<file path="config.mk">
export PLATFORM = ihp-sg13g2
export DESIGN_NAME = led_mode_ctrl
export DESIGN_NICKNAME = d
export VERILOG_FILES = /design/src/rtl/led_mode_pkg.sv /design/src/rtl/key_debounce.sv /design/src/rtl/led_mode_ctrl.sv
export SDC_FILE = /design/constraint.sdc
export NUM_CORES = 1
export LEC_CHECK = 0
export BUFFER_PORTS_ARGS = -buffer_cell sg13g2_buf_4
export CORE_MARGIN = 18
export CORE_UTILIZATION = 55
export CTS_BUF_LIST = sg13g2_buf_16
export CTS_CLUSTER_SIZE = 6
export DETAILED_ROUTE_END_ITERATION = 6
export GPL_ROUTABILITY_DRIVEN = 0
export PLACE_DENSITY = 0.86
export SKIP_LAST_GASP = 1
export SLEW_MARGIN = 0
export SYNTH_ARGS = -nofsm -noshare
export SYNTH_HDL_FRONTEND = slang
export SYNTH_HIERARCHICAL = 1
export SYNTH_SLANG_ARGS = --single-unit
</file>
<file path="constraint.sdc">
create_clock -name clk -period 2.5 [get_ports clk]
set_clock_uncertainty 0.1 [all_clocks]
set_input_delay 0.125 -clock clk [delete_from_list [all_inputs] [get_ports clk]]
set_output_delay 0.125 -clock clk [all_outputs]
set_load 0.01 [all_outputs]
</file>
<file path="src/rtl/led_mode_pkg.sv">
// Shared types and constants for the LED mode controller: mode encodings,
// initial patterns, widths and the per-tick pattern step.
package led_mode_pkg;

    localparam int MODE_W   = 2;
    localparam int LED_W    = 4;
    localparam int NUM_KEYS = 4;

    typedef enum logic [MODE_W-1:0] {
        MODE_OFF   = 2'd0,
        MODE_BLINK = 2'd1,
        MODE_FLOW  = 2'd2,
        MODE_COUNT = 2'd3
    } mode_e;

    localparam logic [LED_W-1:0] PAT_OFF   = 4'b0000;
    localparam logic [LED_W-1:0] PAT_BLINK = 4'b1111;
    localparam logic [LED_W-1:0] PAT_FLOW  = 4'b0001;
    localparam logic [LED_W-1:0] PAT_COUNT = 4'b0000;

    function automatic logic [LED_W-1:0] init_pattern(input mode_e m);
        logic [LED_W-1:0] p;
        case (m)
            MODE_BLINK: p = PAT_BLINK;
            MODE_FLOW:  p = PAT_FLOW;
            MODE_COUNT: p = PAT_COUNT;
            default:    p = PAT_OFF;
        endcase
        return p;
    endfunction

    function automatic logic [LED_W-1:0] next_pattern(input mode_e m,
                                                      input logic [LED_W-1:0] cur);
        logic [LED_W-1:0] p;
        case (m)
            MODE_BLINK: p = ~cur;
            MODE_FLOW:  p = {cur[LED_W-2:0], cur[LED_W-1]};
            MODE_COUNT: p = cur + 1'b1;
            default:    p = PAT_OFF;
        endcase
        return p;
    endfunction

endpackage

</file>
<file path="src/rtl/key_debounce.sv">
// One key lane: 2-flop synchronizer, counting debouncer and a registered
// one-cycle pulse on each debounced 0->1 transition.
module key_debounce #(
    parameter int DEB_CNT = 1000000
) (
    input  logic clk,
    input  logic rst_n,
    input  logic key_in,
    output logic key_lvl,
    output logic key_press
);

    localparam int CNT_W = (DEB_CNT > 1) ? $clog2(DEB_CNT) : 1;
    localparam logic [CNT_W-1:0] CNT_MAX = CNT_W'(DEB_CNT - 1);

    logic             sync1_q, sync2_q;
    logic             lvl_q, lvl_d;
    logic             press_q, press_d;
    logic [CNT_W-1:0] cnt_q, cnt_d;

    // The counter only survives while every sample disagrees with the
    // accepted level, so DEB_CNT consecutive samples are needed to flip it.
    always_comb begin
        cnt_d   = '0;
        lvl_d   = lvl_q;
        press_d = 1'b0;
        if (sync2_q != lvl_q) begin
            if (cnt_q == CNT_MAX) begin
                lvl_d   = sync2_q;
                press_d = sync2_q;
            end else begin
                cnt_d = cnt_q + 1'b1;
            end
        end
    end

    always_ff @(posedge clk or negedge rst_n) begin
        if (!rst_n) begin
            sync1_q <= 1'b0;
            sync2_q <= 1'b0;
            lvl_q   <= 1'b0;
            press_q <= 1'b0;
            cnt_q   <= '0;
        end else begin
            sync1_q <= key_in;
            sync2_q <= sync1_q;
            lvl_q   <= lvl_d;
            press_q <= press_d;
            cnt_q   <= cnt_d;
        end
    end

    assign key_lvl   = lvl_q;
    assign key_press = press_q;

endmodule

</file>
<file path="src/rtl/led_mode_ctrl.sv">
// Four-key LED mode controller: debounced key presses select OFF/BLINK/FLOW/COUNT
// and a tick counter steps the pattern. Define KEY_ROUND_ROBIN_EN for round-robin arbitration.
module led_mode_ctrl
    import led_mode_pkg::*;
#(
    parameter int DEB_CNT  = 1000000,
    parameter int TICK_CNT = 12500000
) (
    input  logic                clk,
    input  logic                rst_n,
    input  logic [NUM_KEYS-1:0] key,
    output logic [LED_W-1:0]    led,
    output logic [MODE_W-1:0]   mode,
    output logic [NUM_KEYS-1:0] grant
);

    localparam int TCNT_W = (TICK_CNT > 1) ? $clog2(TICK_CNT) : 1;
    localparam logic [TCNT_W-1:0] TICK_MAX = TCNT_W'(TICK_CNT - 1);

    logic [NUM_KEYS-1:0] key_lvl;
    logic [NUM_KEYS-1:0] key_press;
    logic                unused_lvl;

    for (genvar g = 0; g < NUM_KEYS; g++) begin : g_key
        key_debounce #(.DEB_CNT(DEB_CNT)) u_deb (
            .clk       (clk),
            .rst_n     (rst_n),
            .key_in    (key[g]),
            .key_lvl   (key_lvl[g]),
            .key_press (key_press[g])
        );
    end

    assign unused_lvl = ^key_lvl;

    logic       sel_valid;
    logic [1:0] sel_idx;

`ifdef KEY_ROUND_ROBIN_EN
    logic [1:0] ptr_q, ptr_d;

    // ptr_q holds the last granted index; the search begins just after it.
    always_comb begin
        logic [1:0] idx;
        sel_valid = 1'b0;
        sel_idx   = '0;
        idx       = '0;
        for (int i = 1; i <= NUM_KEYS; i++) begin
            idx = ptr_q + 2'(i);
            if (!sel_valid && key_press[idx]) begin
                sel_valid = 1'b1;
                sel_idx   = idx;
            end
        end
        ptr_d = sel_valid ? sel_idx : ptr_q;
    end

    always_ff @(posedge clk or negedge rst_n) begin
        if (!rst_n) ptr_q <= '0;
        else        ptr_q <= ptr_d;
    end
`else
    always_comb begin
        sel_valid = |key_press;
        sel_idx   = '0;
        for (int i = NUM_KEYS - 1; i >= 0; i--) begin
            if (key_press[i]) sel_idx = 2'(i);
        end
    end
`endif

    mode_e               mode_q, mode_d;
    logic [LED_W-1:0]    led_q, led_d;
    logic [NUM_KEYS-1:0] grant_q, grant_d;
    logic [TCNT_W-1:0]   tick_cnt_q, tick_cnt_d;
    logic                tick;

    assign tick = (tick_cnt_q == TICK_MAX);

    // A grant restarts the selected mode and swallows any coincident tick.
    always_comb begin
        grant_d    = '0;
        mode_d     = mode_q;
        led_d      = led_q;
        tick_cnt_d = tick_cnt_q + 1'b1;
        if (sel_valid) begin
            grant_d[sel_idx] = 1'b1;
            mode_d           = mode_e'(sel_idx);
            led_d            = init_pattern(mode_e'(sel_idx));
            tick_cnt_d       = '0;
        end else if (tick) begin
            tick_cnt_d = '0;
            led_d      = next_pattern(mode_q, led_q);
        end
    end

    always_ff @(posedge clk or negedge rst_n) begin
        if (!rst_n) begin
            mode_q     <= MODE_OFF;
            led_q      <= '0;
            grant_q    <= '0;
            tick_cnt_q <= '0;
        end else begin
            mode_q     <= mode_d;
            led_q      <= led_d;
            grant_q    <= grant_d;
            tick_cnt_q <= tick_cnt_d;
        end
    end

    assign led   = led_q;
    assign mode  = mode_q;
    assign grant = grant_q;

endmodule
</file>
==> impl_metrics.csv, run 1 <==
group,metric,value,unit
run_status,run_status,"finished, violations left",
run_status,failed_checks,"fanout limit",
synth,synthDominantCellAreaShare,0.551,
worst_setup_path,reg2reg_slack,0.76,ns
finish,syn2layout_area_growth,23.0,%
grt,grt_pass1_wl,32.4,mm
timing,final.min_clock_period,1.74,ns
place,detailedPlace.worstSlack,0.817,ns
grt,grt_overflow_total,0,
timing,slew_violations,0,
clocking,cts_max_level,5,
pwr,vdd_ir_drop_max,4120,uV
worst_setup_path,critical_path.cell_chain,"nand4_1, nor4_2, and3_1, or2_2, buf_1, nor2_1",
synth,ys_top_cells_by_count,"130 x sg13g2_dfrbpq_1, 104 x sg13g2_nor2_1, 52 x sg13g2_xnor2_1",
finish,insertedDiodeCount,0,
floorplan,rows,38,
clocking,tritoncts,"built",
floorplan,core,20800,um^2
timing,tightestPinTransition,0.452,ns
floorplan,chipWidth,181,um
grt,grt_start_max_net_pins,17,
timing,timing.final.hold_violations,0,
worst_setup_path,timing.critical_path.to_type,"flop",
synth,yosys.area.top_type,"sg13g2_dfrbpq_1",
synth,count_of_unique_library_cells_instantiated_by_yosys,30,
worst_setup_path,required,2.55,ns
worst_setup_path,setup.worst_path.start_class,"flop",
timing,max_freq,576,MHz
route,antenna_violating_nets_post_route,0,
route,finalWirelength,19.5,mm
route,routedWlPerCell,26.7,um
pwr,post-layout-total-power,0.00668,W
timing,postLayoutSetupSlackWorst,0.764,ns
worst_setup_path,critPathSlowestCell,"sg13g2_nand4_1",
route,routed_via_density,6.96,
worst_hold_path,timing.hold.worst.class,"flop to flop",
timing,setup-tns-final,0,ns
worst_setup_path,cp_num_buf_inv,1,
timing,period_share,0.695,
synth,yosys_register_bits,130,
place,post-place-cells,675,
timing,grt_setup_unrepaired,"no",
floorplan,fp.dieArea,32700,um^2
finish,layout.filler_cells,853,
worst_setup_path,cpLargestDelayFamily,"simple AND/OR/NAND/NOR gates",
synth,synth.yosys.warnings,7,
floorplan,die_y,181,um
grt,track_usage,0.0823,
finish,nets,737,
pwr,power_leakage,535,nW
clocking,clockRootBuffer,"sg13g2_buf_16",
pwr,internal_power,0.00569,W
timing,max_slew_margin,0.820,
synth,library_cell_with_the_highest_instance_count_after_synthesis,"sg13g2_dfrbpq_1",
worst_setup_path,worst_path_largest_cell_delay,0.38,ns
floorplan,ioPinCount,16,
pwr,switching_share,0.148,
clocking,worstSkewPairLatency,0.28,ns
clocking,cts.repair.resized,0,
clocking,sinks_on_clock_net,130,
place,port_buffers,15,
route,final_routed_drc_violation_total,0,
synth,syn_avg_cell_area,18.1,um^2
clocking,path_clk_slew,0.02,ns
job,cap_violations,0,
clocking,cts.path.max_buffers,3,
route,drt_pass_1_iters,5,
timing,fanout_violations,1,
synth,synth.cell_area,11600,um^2
clocking,post_cts_setup_buffers,0,
floorplan,initial_core_util,0.557,
clocking,cts_buffers,49,
synth,synth_flop_cell,"sg13g2_dfrbpq_1",
grt,antenna_found_initial,0,
synth,synth_top_cells_by_area,"sg13g2_dfrbpq_1 55%, sg13g2_nor2_1 6.5%, sg13g2_xnor2_1 6.5%",
finish,finalInstanceArea,14200,um^2
pwr,clock_power_share,0.562,
place,detailedPlacementHpwl,12.5,mm
timing,setup_viol,0,
pwr,cellPowerDensity,470,nW/um^2
finish,final_cell_count_no_fill,731,
synth,syn_nets,646,
worst_setup_path,critPathMaxFanout,7,
route,dr_iter_0_viols,486,
pwr,power_switching,0.000988,W
finish,post_route_cells_drive_above_1_share,0.105,
pwr,comb_power_share,0.011,
route,route.vias.total,5086,
worst_setup_path,worstSetupPathType,"flop to flop",
pwr,pwr-share-seq,0.426,
worst_setup_path,cp_data_arrival_time,1.79,ns
grt,vias_in_the_first_global_route,5051,
place,dpl_cell_area,11900,um^2
synth,post_synth_inst_count,640,
floorplan,tapcell.inserted,0,
synth,ys_seq_area_frac,0.551,
[layout make-up]
type                       instances  area, um^2  area share
inverter                          32         174      0.0123
timing repair buffer              56         561      0.0395
clock inverter                     2        10.9    0.000766
sequential                       130        6370       0.448
clock buffer                      49        2220       0.156
multi-input combinational        462        4870       0.343
[cell families after synthesis]
kind of cell           synth area share
buffers and inverters            0.0272
AND/OR/NAND/NOR                   0.272
AO/OA/AOI/OAI                    0.0276
flip-flops                        0.551
XOR/XNOR                          0.107
multiplexers                     0.0157
[registers in the layout, summed over array words and instances (netlist names)]
name and count:
mode 2, g_key.u_deb/key_press 4, g_key.u_deb/sync2_q 4, tick_cnt_q 24, g_key.u_deb/cnt_q 80, grant 4
led 4, g_key.u_deb/key_lvl 4, g_key.u_deb/sync1_q 4
[layer usage]
layer	part of all wire	wire length (um)	vias to the layer above	track usage
Metal5	0.00077	15	-	0
Metal4	0.057	1110	5	0.00109
Metal3	0.38	7440	222	0.107
Metal2	0.56	10900	2346	0.237
Metal1	-	-	2513	-
[through the flow]
stage	hold WS, ns	utilization
global route	0.0861	0.685
global placement	0.0839	0.573
finish	0.0885	0.685
detailed placement	0.0842	0.573
floorplan	0.0572	-
CTS	0.0851	0.685
[path summary, 6_finish.rpt]
kind,start,depth (start not counted),end
setup / recovery,tick_cnt_q[0],6,tick_cnt_q[19]
hold / removal,g_key[1].u_deb/sync1_q,0,g_key[1].u_deb/sync2_q
setup reg to reg,tick_cnt_q[0],6,tick_cnt_q[19]
hold reg to reg,g_key[1].u_deb/sync1_q,0,g_key[1].u_deb/sync2_q
max in group asynchronous,rst_n,5,g_key[1].u_deb/cnt_q[5]
min in group asynchronous,rst_n,2,tick_cnt_q[11]
[repair_timing]
action / in CTS / in global routing
endpoints found under the setup margin: 0 / 0
endpoints found under the hold margin: 8 / 0
hold buffers: 5 / 0
[cells in the final DEF (no fill, tap or decap), drive strengths merged]
| master | count |
|---|---|
| dfrbpq | 130 |
| a21o | 2 |
| a221oi | 5 |
| or4 | 8 |
| a22oi | 2 |
| inv | 34 |
| nand2 | 33 |
| and3 | 14 |
| nor2b | 13 |
| o21ai | 16 |
| buf | 100 |
| nand3b | 1 |
| nand2b | 2 |
| xnor2 | 52 |
| nor2 | 105 |
| a21oi | 6 |
| nor3 | 29 |
| nor4 | 46 |
| xor2 | 33 |
| nand3 | 33 |
| and4 | 4 |
| dlygate4sd3 | 5 |
| nand4 | 30 |
| or2 | 1 |
| and2 | 17 |
| mux2 | 10 |
[power groups by stage]
stage,Sequential (W),Clock (W),Combinational [W]
after global placement,0.00287,0,0.0000652
after detailed placement,0.00287,0,0.0000689
after CTS,0.00285,0.00377,0.0000759
after global routing,0.00285,0.00388,0.0000837
final,0.00285,0.00376,0.0000748
after floorplan,0.00287,0,0.0000240
No activity file was read; power rests on OpenSTA's default activity.
==> inputs of run 2 (changes only) <==
==> constraint.sdc (replaced) <==
create_clock -name clk -period 1.6 [get_ports clk]
set_clock_uncertainty 0.1 [all_clocks]
set_input_delay 0.08 -clock clk [delete_from_list [all_inputs] [get_ports clk]]
set_output_delay 0.08 -clock clk [all_outputs]
set_load 0.01 [all_outputs]
==> run 2 against run 1 <==
  * The run still ends with fanout limit unresolved
  * Critical path depth fell by 1
  * Power is 57% higher
  * Sequential power grew 56%
  * Core utilization increased by 0.55 points
  * Critical endpoint is now g_key[0].u_deb/cnt_q[18]
  * Worst hold slack worse by 0.036 ns
  * Clock-buffer cell count did not move
  * Sequential share of layout area decreased by 0.36 points
  * Non-clock buffer count up 15
  * Combinational power up 60%
  * Cell count increased by 2.1%
==> impl_metrics.csv, run 2 (synthesis gave the netlist of run 1 again) <==
group,metric,value,unit
run_status,run_status,"finished, violations left",
run_status,failed_checks,"fanout limit",
timing,max_slew_margin,0.801,
route,final_routed_drc_violation_total,0,
worst_setup_path,setup.worst_path.start_class,"flop",
grt,antenna_found_initial,0,
floorplan,core,20800,um^2
clocking,sinks_on_clock_net,130,
clocking,worstSkewPairLatency,0.29,ns
worst_setup_path,cp_data_arrival_time,1.54,ns
timing,fanout_violations,1,
worst_setup_path,worstSetupPathType,"flop to flop",
place,dpl_cell_area,12000,um^2
grt,track_usage,0.0868,
floorplan,die_y,181,um
clocking,path_clk_slew,0.02,ns
grt,grt_overflow_total,0,
floorplan,chipWidth,181,um
timing,slew_violations,0,
finish,syn2layout_area_growth,24.0,%
worst_setup_path,critical_path.most_common_cell,"sg13g2_nor4_1",
finish,top_regs,"g_key.u_deb/cnt_q (80), tick_cnt_q (24)",
clocking,cts_max_level,5,
route,drt_pass_1_iters,5,
timing,max_freq,665,MHz
clocking,clockRootBuffer,"sg13g2_buf_16",
pwr,switching_share,0.150,
timing,period_share,0.940,
finish,multi_input_area,4880,um^2
clocking,post_cts_setup_buffers,0,
route,antenna_violating_nets_post_route,0,
pwr,vdd_ir_drop_max,8920,uV
grt,grt_pass1_wl,33.8,mm
finish,insertedDiodeCount,0,
floorplan,fp.dieArea,32700,um^2
place,port_buffers,15,
grt,vias_in_the_first_global_route,5165,
route,route.vias.total,5325,
finish,nets,752,
route,routed_via_density,7.14,
worst_setup_path,critPathSlowestCell,"sg13g2_nor4_1",
timing,setup_viol,0,
floorplan,rows,38,
floorplan,ioPinCount,16,
finish,post_route_cells_drive_above_1_share,0.107,
pwr,power_switching,0.00157,W
floorplan,initial_core_util,0.557,
clocking,tritoncts,"built",
route,metal3_wirelength,7.52,mm
route,metal4_length,1.43,mm
finish,largest_reg_flops,80,
finish,mostFrequentLayoutCell,"sg13g2_dfrbpq_1",
floorplan,tapcell.inserted,0,
job,cap_violations,0,
pwr,post-layout-total-power,0.0105,W
place,detailedPlacementHpwl,12.9,mm
pwr,power_leakage,532,nW
pwr,cellPowerDensity,731,nW/um^2
finish,final_cell_mix,"130 x sg13g2_dfrbpq_1, 104 x sg13g2_nor2_1, 52 x sg13g2_xnor2_1",
finish,finalInstanceArea,14300,um^2
route,finalWirelength,20.3,mm
finish,most_flops_register,"g_key.u_deb/cnt_q",
pwr,clock_power_share,0.564,
worst_setup_path,required,1.64,ns
clocking,cts.path.max_buffers,3,
pwr,internal_power,0.00890,W
finish,layout.filler_cells,820,
timing,setup-tns-final,0,ns
grt,grt_start_max_net_pins,17,
route,dr_iter_0_viols,572,
timing,tightestPinTransition,0.499,ns
route,metal2_wl,11.3,mm
timing,grt_setup_unrepaired,"no",
worst_hold_path,timing.hold.worst.class,"input pin to asynchronous set/reset pin",
timing,final.min_clock_period,1.50,ns
worst_setup_path,timing.critical_path.to_type,"flop",
worst_setup_path,worst_path_largest_cell_delay,0.35,ns
worst_setup_path,critPathMaxFanout,7,
timing,timing.final.hold_violations,0,
clocking,cts_buffers,49,
worst_setup_path,critical_path.cell_chain,"nand4_1, buf_1, nor4_1, nor2_1, nor4_1",
pwr,comb_power_share,0.011,
finish,sequential_cell_area_in_the_final_layout,6370,um^2
pwr,pwr-share-seq,0.425,
route,routedWlPerCell,27.2,um
==> run 2: cell types whose count changed in the layout (fill, tap and decap cells not counted), sizes merged <==
cell	delta
buf	+16
dlygate4sd3	-1
==> run 2: layout make-up <==
cell class                 instances  share of cell area
inverter                          32              0.0122
multi-input combinational        462               0.341
timing repair buffer              71              0.0464
clock buffer                      49               0.155
clock inverter                     2            0.000760
sequential                       130               0.445
==> run 2: worst paths after layout <==
| kind | from | endpoint | slack (ns) | depth (start not counted) |
|---|---|---|---|---|
| min | rst_n | tick_cnt_q[20] | 0.05 | 2 |
| max | g_key[0].u_deb/cnt_q[0] | g_key[0].u_deb/cnt_q[18] | 0.1 | 5 |
| min in group clk | g_key[2].u_deb/sync1_q | g_key[2].u_deb/sync2_q | 0.07 | 0 |
| max in group asynchronous | rst_n | g_key[3].u_deb/cnt_q[2] | 0.96 | 3 |
| max reg2reg | g_key[0].u_deb/cnt_q[0] | g_key[0].u_deb/cnt_q[18] | 0.1 | 5 |
| min reg2reg | g_key[2].u_deb/sync1_q | g_key[2].u_deb/sync2_q | 0.07 | 0 |
==> run 2: layer usage <==
layer   track usage  up-vias  share of wire
Metal1            -     2559              -
Metal2        0.248     2500           0.56
Metal3        0.111      262           0.37
Metal4      0.00588        4          0.071
Metal5            0        -        0.00034
==> run 2: critical path, delay by kind of cell, from the launching register on <==
family	cells	cell delay [ns]
buf+inv	1	0.19
flops	1	0.23
simple gates	4	0.85
==> run 2: through the flow <==
| stage | util | setup WS (ns) | instances | hold WS [ns] |
|---|---|---|---|---|
| finish | 0.690 | 0.0967 | 746 | 0.0523 |
| global route | 0.690 | 0.0107 | 746 | 0.000584 |
| CTS | 0.690 | 0.0866 | 746 | 0.0359 |
| detailed placement | 0.579 | 0.172 | 691 | 0.0731 |
| global placement | 0.579 | 0.209 | 691 | 0.0730 |
| floorplan | - | 0.295 | 640 | 0.0122 |
==> run 2: what timing repair did <==
action / 4_1_cts / 5_1_grt
resized for setup: 0 / 1
setup endpoints to repair: 0 / 1
hold buffers: 4 / 0
endpoints found under the hold margin: 4 / 0
==> run 2: power groups by stage <==
| stage | Sequential [W] | Clock, W | Combinational [W] |
|---|---|---|---|
| floorplan | 0.00448 | 0 | 0.0000375 |
| finish | 0.00445 | 0.00590 | 0.000120 |
| global placement | 0.00448 | 0 | 0.000105 |
| CTS | 0.00445 | 0.00593 | 0.000121 |
| detailed placement | 0.00448 | 0 | 0.000110 |
| global route | 0.00445 | 0.00610 | 0.000134 |
==> inputs of run 3 (changes only) <==
--- a/config.mk
+++ b/config.mk
@@ -13,6 +13,7 @@
 export DETAILED_ROUTE_END_ITERATION = 6
 export GPL_ROUTABILITY_DRIVEN = 0
 export PLACE_DENSITY = 0.86
+export RECOVER_POWER = 50
 export SKIP_LAST_GASP = 1
 export SLEW_MARGIN = 0
 export SYNTH_ARGS = -nofsm -noshare
==> run 3 against run 2 <==
  * The flow still finishes with violations (fanout limit)
  * Critical endpoint unchanged
  * Sequential cell count stayed put
  * Core utilization hardly changed
  * Combinational power hardly changed
  * Critical path depth stayed put
  * First-iteration DRC count is 9.1% lower
  * Non-clock buffer count stayed put
==> impl_metrics.csv, run 3 (synthesis gave the netlist of run 1 again) <==
group,metric,value,unit
timing,setup_viol,0,
place,port_buffers,15,
grt,grt_start_max_net_pins,17,
timing,max_slew_margin,0.799,
run_status,run_status,"finished, violations left",
floorplan,chipWidth,181,um
finish,finalInstanceArea,14300,um^2
worst_setup_path,timing.critical_path.to_type,"flop",
finish,post_route_cells_drive_above_1_share,0.0992,
finish,mostFrequentLayoutCell,"sg13g2_dfrbpq_1",
clocking,cts_buffers,49,
clocking,cts.path.max_buffers,3,
floorplan,ioPinCount,16,
finish,nets,752,
route,routed_via_density,7.08,
floorplan,fp.dieArea,32700,um^2
place,dpl_cell_area,12000,um^2
grt,grt_overflow_total,0,
timing,grt_setup_unrepaired,"no",
timing,worst_hold_margin,0.0716,ns
worst_hold_path,timing.hold.worst.class,"flop to flop",
place,detailedPlacementHpwl,12.9,mm
clocking,post_cts_setup_buffers,0,
worst_setup_path,required,1.64,ns
finish,top_regs,"g_key.u_deb/cnt_q (80), tick_cnt_q (24)",
finish,final_util,0.690,
timing,tightestPinTransition,0.504,ns
worst_setup_path,endpoint_of_the_worst_slack_reg_to_reg_timing_path,"g_key[0].u_deb/cnt_q[18]",
timing,setup-tns-final,0,ns
finish,layout.filler_cells,821,
clocking,clockRootBuffer,"sg13g2_buf_16",
timing,slew_violations,0,
worst_hold_path,holdPathEnd,"g_key[2].u_deb/sync2_q",
grt,grt_pass1_wl,33.8,mm
grt,antenna_found_initial,0,
finish,most_flops_register,"g_key.u_deb/cnt_q",
finish,largest_reg_flops,80,
finish,syn2layout_area_growth,23.9,%
route,finalWirelength,20.3,mm
clocking,worstSkewPairLatency,0.29,ns
worst_setup_path,critical_path.most_common_cell,"sg13g2_nor4_1",
grt,vias_in_the_first_global_route,5165,
timing,period_share,0.942,
floorplan,rows,38,
worst_setup_path,critical_path.cell_chain,"nand4_1, buf_1, nor4_1, nor2_1, nor4_1",
worst_setup_path,rr_worst_depth,5,
route,routedWlPerCell,27.2,um
floorplan,initial_core_util,0.557,
worst_setup_path,setup.worst_path.start_class,"flop",
route,dr_iter_0_viols,520,
timing,timing.final.hold_violations,0,
worst_setup_path,worst_path_largest_cell_delay,0.34,ns
floorplan,die_y,181,um
floorplan,tapcell.inserted,0,
worst_setup_path,worstSetupPathType,"flop to flop",
grt,track_usage,0.0868,
job,cap_violations,0,
pwr,power_leakage,531,nW
worst_setup_path,crit-reg2reg-launch,"g_key[0].u_deb/cnt_q[6]",
clocking,sinks_on_clock_net,130,
worst_setup_path,cp_data_arrival_time,1.55,ns
timing,final.min_clock_period,1.51,ns
worst_setup_path,critPathMaxFanout,7,
floorplan,core,20800,um^2
finish,final_cell_mix,"130 x sg13g2_dfrbpq_1, 104 x sg13g2_nor2_1, 52 x sg13g2_xnor2_1, 52 x sg13g2_buf_1, 49 x sg13g2_buf_16",
route,antenna_violating_nets_post_route,0,
worst_hold_path,worst_hold_path.num_cells,0,
timing,max_freq,663,MHz
worst_hold_path,hold_start,"g_key[2].u_deb/sync1_q",
clocking,path_clk_slew,0.02,ns
pwr,cellPowerDensity,731,nW/um^2
pwr,vdd_ir_drop_max,8910,uV
timing,fanout_violations,1,
finish,insertedDiodeCount,0,
run_status,failed_checks,"fanout limit",
route,route.vias.total,5282,
pwr,post-layout-total-power,0.0105,W
route,final_routed_drc_violation_total,0,
clocking,tritoncts,"built",
route,drt_pass_1_iters,5,
clocking,cts_max_level,5,
worst_setup_path,critPathSlowestCell,"sg13g2_nor4_1",
worst_setup_path,reg2reg_slack,0.09,ns
-- run 3: power by group --
part	switching, W	internal [W]	total (W)
clock network	0.00147	0.00443	0.00590
registers	0.0000227	0.00443	0.00445
logic	0.0000789	0.0000384	0.000117
-- run 3: stage by stage --
step | std cells | worst slack, ns
3_3_place_gp | 691 | 0.209
3_5_place_dp | 691 | 0.172
5_1_grt | 746 | 0.0107
6_report | 746 | 0.0924
2_1_floorplan | 640 | 0.295
4_1_cts | 746 | 0.0866
-- run 3: area by class of cell --
type                    count  area (um^2)  share of cell area
clock inverters             2         10.9            0.000761
clock buffers              49         2220               0.155
repair buffers             71          655              0.0458
inverters                  32          174              0.0122
multi-input cells         462         4880               0.341
flip-flops and latches    130         6370               0.445
-- run 3: worst max-delay path by stage --
stage,cells past startpoint,start,slack [ns],endpoint
after floorplan,4,g_key[0].u_deb/cnt_q[0],0.30,g_key[0].u_deb/key_lvl
after global placement,4,g_key[0].u_deb/cnt_q[0],0.21,g_key[0].u_deb/key_lvl
after detailed placement,4,g_key[0].u_deb/cnt_q[0],0.17,g_key[0].u_deb/key_lvl
after CTS,4,g_key[0].u_deb/cnt_q[8],0.09,g_key[0].u_deb/cnt_q[17]
after global routing,4,g_key[3].u_deb/cnt_q[9],0.01,g_key[3].u_deb/cnt_q[15]
final,5,g_key[0].u_deb/cnt_q[6],0.09,g_key[0].u_deb/cnt_q[18]
-- run 3: per-layer routing --
layer	wire, um	vias to the layer above	track usage
Metal3	7540	259	0.111
Metal4	1400	4	0.00588
Metal5	12	-	0
Metal1	-	2559	-
Metal2	11400	2460	0.248
-- run 3: what timing repair did --
item	CTS	global route
endpoints found under the hold margin	4	0
setup endpoints to repair	0	1
hold buffers	4	0
gates resized for setup	0	1
-- run 3: worst max-delay path, delay by kind of cell (launching register included) --
kind / cells / cell delay [ns]
AND/OR/NAND/NOR: 4 / 0.85
flip-flops: 1 / 0.23
buffers and inverters: 1 / 0.19
